`src/rtl/program_mem_responder_if.sv`:
```
// Fetch-bus and program-loader signal bundle for program_mem_responder.
// master: CPU fetch side + load source (drives addr and load_*); slave: the responder.
// checksum is present only when MEM_CHECKSUM_EN is defined.
interface program_mem_responder_if #(
    parameter int ADDR_W = 8
);
    logic [15:0]     addr;        // CPU read address
    logic [7:0]      dout;        // registered read data (CPU din)
    logic            load_start;  // begin a load (honoured in IDLE only)
    logic            load_valid;  // load_data valid
    logic [7:0]      load_data;   // byte to write
    logic            load_last;   // final byte of the load (with load_valid)
    logic            load_ready;  // loader accepts a byte this cycle
    logic            load_done;   // one-cycle pulse at end of load
    logic            cpu_hold;    // hold CPU in reset while high
    logic [ADDR_W:0] load_count;  // bytes accepted in current/last load
`ifdef MEM_CHECKSUM_EN
    logic [7:0]      checksum;    // mod-256 sum of loaded bytes

    modport master (
        output addr, load_start, load_valid, load_data, load_last,
        input  dout, load_ready, load_done, cpu_hold, load_count, checksum
    );
    modport slave (
        input  addr, load_start, load_valid, load_data, load_last,
        output dout, load_ready, load_done, cpu_hold, load_count, checksum
    );
`else
    modport master (
        output addr, load_start, load_valid, load_data, load_last,
        input  dout, load_ready, load_done, cpu_hold, load_count
    );
    modport slave (
        input  addr, load_start, load_valid, load_data, load_last,
        output dout, load_ready, load_done, cpu_hold, load_count
    );
`endif
endinterface

```
`src/rtl/program_mem_responder.sv`:
```
// Program memory responder: serves CPU fetches (byte at addr -> dout) and fills memory from a
//   byte-serial valid/ready loader, holding the CPU in reset while a load is in progress.
// Latency: dout is registered, 1 cycle after addr. Loader accepts one byte per cycle in LOAD only.
// Ports: clk, reset (async, active-high), bus (program_mem_responder_if.slave).
// Optional feature macro: MEM_CHECKSUM_EN adds a running mod-256 checksum of loaded bytes.
module program_mem_responder #(
    parameter int         ADDR_W    = 8,
    parameter int         LOAD_BASE = 0,
    parameter logic [7:0] FILL_BYTE = 8'hEA
) (
    input  logic                     clk,
    input  logic                     reset,
    program_mem_responder_if.slave   bus
);
    localparam int                DEPTH    = 1 << ADDR_W;
    localparam logic [ADDR_W-1:0] BASE     = ADDR_W'(LOAD_BASE);
    localparam logic [ADDR_W-1:0] LAST_IDX = '1;

    typedef enum logic [1:0] {IDLE, LOAD, DONE} state_t;

    state_t          state;
    logic [7:0]      mem [DEPTH];
    logic [ADDR_W-1:0] ptr;
    logic [ADDR_W-1:0] wr_idx;
    logic            beat;
    logic            in_range;
    logic [7:0]      dout_q;
    logic            load_ready_q;
    logic            load_done_q;
    logic            cpu_hold_q;
    logic [ADDR_W:0] load_count_q;
`ifdef MEM_CHECKSUM_EN
    logic [7:0]      checksum_q;
`endif

    assign wr_idx   = BASE + ptr;
    // load_ready_q is only high in LOAD and drops asynchronously on reset, so it alone
    // gates memory writes and keeps them off during reset.
    assign beat     = bus.load_valid && load_ready_q;
    assign in_range = (bus.addr[15:ADDR_W] == '0);

    // Memory has no reset: program contents must survive a CPU/system reset.
    always_ff @(posedge clk) begin
        if (beat) begin
            mem[wr_idx] <= bus.load_data;
        end
    end

    always_ff @(posedge clk or posedge reset) begin
        if (reset) begin
            state        <= IDLE;
            dout_q       <= FILL_BYTE;
            load_ready_q <= 1'b0;
            load_done_q  <= 1'b0;
            cpu_hold_q   <= 1'b0;
            load_count_q <= '0;
            ptr          <= '0;
`ifdef MEM_CHECKSUM_EN
            checksum_q   <= '0;
`endif
        end else begin
            // Memory is being rewritten outside IDLE, so fetches see the fill opcode.
            dout_q <= (state == IDLE && in_range) ? mem[bus.addr[ADDR_W-1:0]] : FILL_BYTE;

            case (state)
                IDLE: begin
                    load_done_q <= 1'b0;
                    if (bus.load_start) begin
                        state        <= LOAD;
                        ptr          <= '0;
                        load_count_q <= '0;
                        load_ready_q <= 1'b1;
                        cpu_hold_q   <= 1'b1;
`ifdef MEM_CHECKSUM_EN
                        checksum_q   <= '0;
`endif
                    end
                end
                LOAD: begin
                    if (beat) begin
                        load_count_q <= load_count_q + (ADDR_W+1)'(1);
`ifdef MEM_CHECKSUM_EN
                        checksum_q   <= checksum_q + bus.load_data;
`endif
                        // Writing the top index ends the load so ptr never wraps.
                        if (bus.load_last || wr_idx == LAST_IDX) begin
                            state        <= DONE;
                            load_ready_q <= 1'b0;
                            load_done_q  <= 1'b1;
                        end else begin
                            ptr <= ptr + ADDR_W'(1);
                        end
                    end
                end
                DONE: begin
                    state       <= IDLE;
                    load_done_q <= 1'b0;
                    cpu_hold_q  <= 1'b0;
                end
                default: begin
                    state        <= IDLE;
                    load_ready_q <= 1'b0;
                    load_done_q  <= 1'b0;
                    cpu_hold_q   <= 1'b0;
                end
            endcase
        end
    end

    assign bus.dout       = dout_q;
    assign bus.load_ready = load_ready_q;
    assign bus.load_done  = load_done_q;
    assign bus.cpu_hold   = cpu_hold_q;
    assign bus.load_count = load_count_q;
`ifdef MEM_CHECKSUM_EN
    assign bus.checksum   = checksum_q;
`endif
endmodule
```
`src/flat_wrapper.sv`:
```
// flat-port wrapper written by rule: the top's interface ports become plain ports
module program_mem_responder_flat 
#(
    parameter int         ADDR_W    = 8,
    parameter int         LOAD_BASE = 0,
    parameter logic [7:0] FILL_BYTE = 8'hEA
)
  (clk, reset, bus_addr, bus_load_start, bus_load_valid, bus_load_data, bus_load_last, bus_dout, bus_load_ready, bus_load_done, bus_cpu_hold, bus_load_count);
  program_mem_responder_if #(.ADDR_W(ADDR_W)) bus_i ();
  input  logic clk;
  input  logic reset;
  input wire logic [$bits(bus_i.addr)-1:0] bus_addr;
  input wire logic [$bits(bus_i.load_start)-1:0] bus_load_start;
  input wire logic [$bits(bus_i.load_valid)-1:0] bus_load_valid;
  input wire logic [$bits(bus_i.load_data)-1:0] bus_load_data;
  input wire logic [$bits(bus_i.load_last)-1:0] bus_load_last;
  output wire logic [$bits(bus_i.dout)-1:0] bus_dout;
  output wire logic [$bits(bus_i.load_ready)-1:0] bus_load_ready;
  output wire logic [$bits(bus_i.load_done)-1:0] bus_load_done;
  output wire logic [$bits(bus_i.cpu_hold)-1:0] bus_cpu_hold;
  output wire logic [$bits(bus_i.load_count)-1:0] bus_load_count;
  assign bus_i.addr = bus_addr;
  assign bus_i.load_start = bus_load_start;
  assign bus_i.load_valid = bus_load_valid;
  assign bus_i.load_data = bus_load_data;
  assign bus_i.load_last = bus_load_last;
  assign bus_dout = bus_i.dout;
  assign bus_load_ready = bus_i.load_ready;
  assign bus_load_done = bus_i.load_done;
  assign bus_cpu_hold = bus_i.cpu_hold;
  assign bus_load_count = bus_i.load_count;
  program_mem_responder #(.ADDR_W(ADDR_W), .LOAD_BASE(LOAD_BASE), .FILL_BYTE(FILL_BYTE)) u_core (.clk(clk), .reset(reset), .bus(bus_i));
endmodule
```
`config.mk`:
```
export PLATFORM = ihp-sg13g2
export DESIGN_NAME = program_mem_responder_flat
export DESIGN_NICKNAME = d
export VERILOG_FILES = /design/src/rtl/program_mem_responder_if.sv /design/src/rtl/program_mem_responder.sv /design/src/flat_wrapper.sv
export SDC_FILE = /design/constraint.sdc
export NUM_CORES = 2
export LEC_CHECK = 0
export BUFFER_PORTS_ARGS = -buffer_cell sg13g2_buf_4
export CORE_MARGIN = 20
export CORE_UTILIZATION = 62
export CTS_CLUSTER_SIZE = 7
export DETAILED_ROUTE_END_ITERATION = 12
export PLACE_DENSITY_LB_ADDON = 0.15
export SLEW_MARGIN = 10
export SYNTH_ARGS = -nofsm -noshare
export SYNTH_HDL_FRONTEND = slang
export SYNTH_SLANG_ARGS = --single-unit
```
`constraint.sdc`:
```
create_clock -name clk -period 2.2 [get_ports clk]
set_clock_uncertainty 0.15 [all_clocks]
set_input_delay 0.55 -clock clk [delete_from_list [all_inputs] [get_ports clk]]
set_output_delay 0.55 -clock clk [all_outputs]
set_load 0.005 [all_outputs]
```
==> impl_results.md <==
* Status: complete, but fails checks
* Synth warn at 1
* Clock Pin Slew Worst Setup and Hold Paths at 0.02 ns
* Total global routing track utilization at 0.152
* Least-Margin Pin Slew at 0.567 ns
* Dpl cell area at 0.202 sq mm
* TNS Setup at -0.0725 ns
* Slew Limit Fails at 0
* Die Height at 578 um
* Fin worst setup slack at -0.0495 ns
* Total CTS buffers at 378
* RSZ-0062 raised after global routing: false
* Fin nets at 9728
* Slew headroom at 0.774
* DRT antenna net count at 0
* Row cnt at 141
* Number of library cell types mapped by synthesis at 40
* Routed vias at 62758
* Min-Delay Path Class: register to register
* Max-fanout violation count at 2
* Num tapcells at 0
* Startpoint types: input pin
* Combinational share of power at 0.058
* DR WL/cell at 41.9 um
* Max Cap Viol at 0
* Post-synth top flop: dfrbpq_1
* Metal2 GRT Util at 0.361
* Largest net degree at the start of global routing at 17
* Setup CP Type: input pin to register
* Hold buffers post-CTS at 0
* FF+latch area at 0.102 sq mm
* Leakage at 6010 nW
* Final setup viols at 3
* Placer Congestion at 0.554
* Core box area at 0.287 sq mm
* Initial antenna violation count at 2
* Share of layout cells above drive strength 1 at 0.128
* Fmax at 445 MHz
* Busiest layer in global routing: Metal2
* Pint at 81.3 mW
* Area delta synth->final at 22.5%
* H-tree depth at 6
* Initial core utilization at 0.626
* HPWL after DPL at 305 mm
* Metal4 Use GR at 0.00978
* GRT overflow at 0
* Clock root buffer: buf_16
* Clock sink total at 2078
* Post-route cell area at 0.220 sq mm
* Vias per inst at 6.45
* Area of the multi-input gates at 0.0680 sq mm
* Failing checks: max-fanout violations, negative setup slack
* Filler instances at 10176
* Critical Path Sink Type: register
* Power per cell area at 442 mW/mm^2
* Most frequent cells in the layout: mux2_1, dfrbpq_1, tiehi
* Post-synthesis sequential area ratio at 0.567
* Routed wire length at 408 mm
* Clock Latency Late Sink at 0.45 ns
* Sw power at 15.9 mW
* Die X-Extent at 578 um
* Max VDD drop at 10.2 mV
* Mean Syn Cell Area at 27.0 sq um
* Mapped Cells at 6643
* CTS tree: done
* Metal3 Use GR at 0.248
* # IOs at 49
* Flop pwr share at 0.542
* Bufs on Longest Clock Path at 4
* TritonRoute pass-1 iters at 5
* Fin. Hold Viols at 0
* Crit share post-route at 1.02
* Most common cell after layout, fill and taps aside: mux2_1
* CP Data Arrival Time at 2.43 ns
* Worst-path fanout max at 8
* Pre-CTS setup slack at -0.645 ns
* Switching part of the total at 0.163
* Buffers on Ports at 48
* Die area at 0.334 sq mm
* Post-Syn Area at 0.180 sq mm
* Global-route wire length before repair at 577 mm
* Clock power share at 0.400
* Period minus WS final at 2.25 ns
* Iteration-0 DRC Markers at 3939
* CP required at 2.38 ns
* Yosys reg bits at 2078
* Vias in the first global route at 65863
* # DRC at 0
## cells in the mapped netlist (4+ instances only)
library cell  count  area share
nor3_1           36      0.0018
a21oi_1          84      0.0042
buf_16            8      0.0020
a221oi_1         41      0.0033
a22oi_1          67      0.0040
buf_8           105       0.014
inv_1            20     0.00061
buf_2           210       0.011
a21o_1            8     0.00057
nand2_2           5     0.00030
o21ai_1         109      0.0055
mux2_1         2144        0.22
and2_1           44      0.0022
nor2_2           18      0.0011
dfrbpq_1       2078        0.57
nand2_1         199      0.0080
buf_4           200       0.016
mux4_1          509        0.11
or2_1            10     0.00051
nand4_1          28      0.0017
nor2_1          197      0.0080
nor4_1            9     0.00055
buf_1           288       0.012
nand2b_1         93      0.0047
xor2_1            6     0.00048
nor2b_1          27      0.0014
nand3_1          78      0.0039
xnor2_1           4     0.00032
## flip-flops by register name (all words and copies together), names as in the netlist
signal,count
u_core.ptr,8
u_core.bus.load_done,1
u_core.bus.cpu_hold,1
u_core.bus.load_ready,1
u_core.state,2
u_core.mem,2048
u_core.bus.dout,8
u_core.bus.load_count,9
## layout make-up
| class | instances | area share |
|---|---|---|
| Antenna cell | 6 | 0.000148 |
| Timing Repair Buffer | 1440 | 0.0773 |
| Sequential cell | 2078 | 0.463 |
| Tie cell | 2048 | 0.0676 |
| Multi-Input combinational cell | 3729 | 0.309 |
| Clock buffer | 401 | 0.0827 |
| Inverter | 24 | 0.000652 |
| Clock inverter | 1 | 0.0000247 |
## per-layer routing
metal / routed length [um] / share of wire
Metal3: 181000 / 0.45
Metal2: 205000 / 0.50
Metal4: 20400 / 0.050
Metal5: 1340 / 0.0033
## worst max-delay path: stages
cell      delay, ns
buf_8          0.10
buf_16         0.11
buf_2          0.16
buf_2          0.22
mux4_1         0.27
mux4_1         0.25
mux2_1         0.16
a221oi_1       0.26
nand2b_1       0.15
buf_4          0.13
nand2_1        0.04
## stage by stage
stage	cells	hold WS (ns)	util	total power [mW]
2_1_floorplan	8690	0.127	-	56.6
3_3_place_gp	9319	0.156	0.703	58.3
3_5_place_dp	9319	0.157	0.703	58.4
4_1_cts	9721	0.0442	0.767	96.8
5_1_grt	9721	0.0524	0.767	98.7
6_report	9727	0.161	0.767	97.2
## kinds of logic after synthesis
family | Yosys count | share of synthesized area
muxes | 2653 | 0.325
DFF | 2078 | 0.567
and+or+nand+nor | 755 | 0.0351
buffers and inverters | 835 | 0.0550
AOI/OAI and AO/OA | 311 | 0.0178
other | 1 | 0.0000404
xor gates and xnor gates | 10 | 0.000808
## final timing paths
check,endpoint,cells after the start,slack [ns],from
max,u_core.bus.dout[4],11,-0.05,bus_addr[2]
min,u_core.mem[78][1],1,0.16,u_core.mem[78][1]
max reg2reg,u_core.mem[152][6],6,0.15,u_core.ptr[1]
min reg2reg,u_core.mem[78][1],1,0.16,u_core.mem[78][1]
max in group asynchronous,u_core.bus.load_done,3,1.16,reset
min in group asynchronous,u_core.ptr[1],2,0.36,reset
## repair_timing
item                                    CTS  global route
setup buffers                             0             0
gates resized for setup                   7             6
pin swaps                                 4             5
endpoints found under the setup margin    3             3
## power groups by stage
stage	combinational (mW)	clock [mW]	sequential [mW]
after CTS	5.44	38.7	52.6
after floorplan	3.68	0	52.9
final	5.62	38.9	52.7
after detailed placement	5.39	0	53.0
after global placement	5.34	0	53.0
after global routing	5.90	40.1	52.7
(Power assumes the default switching activity.)
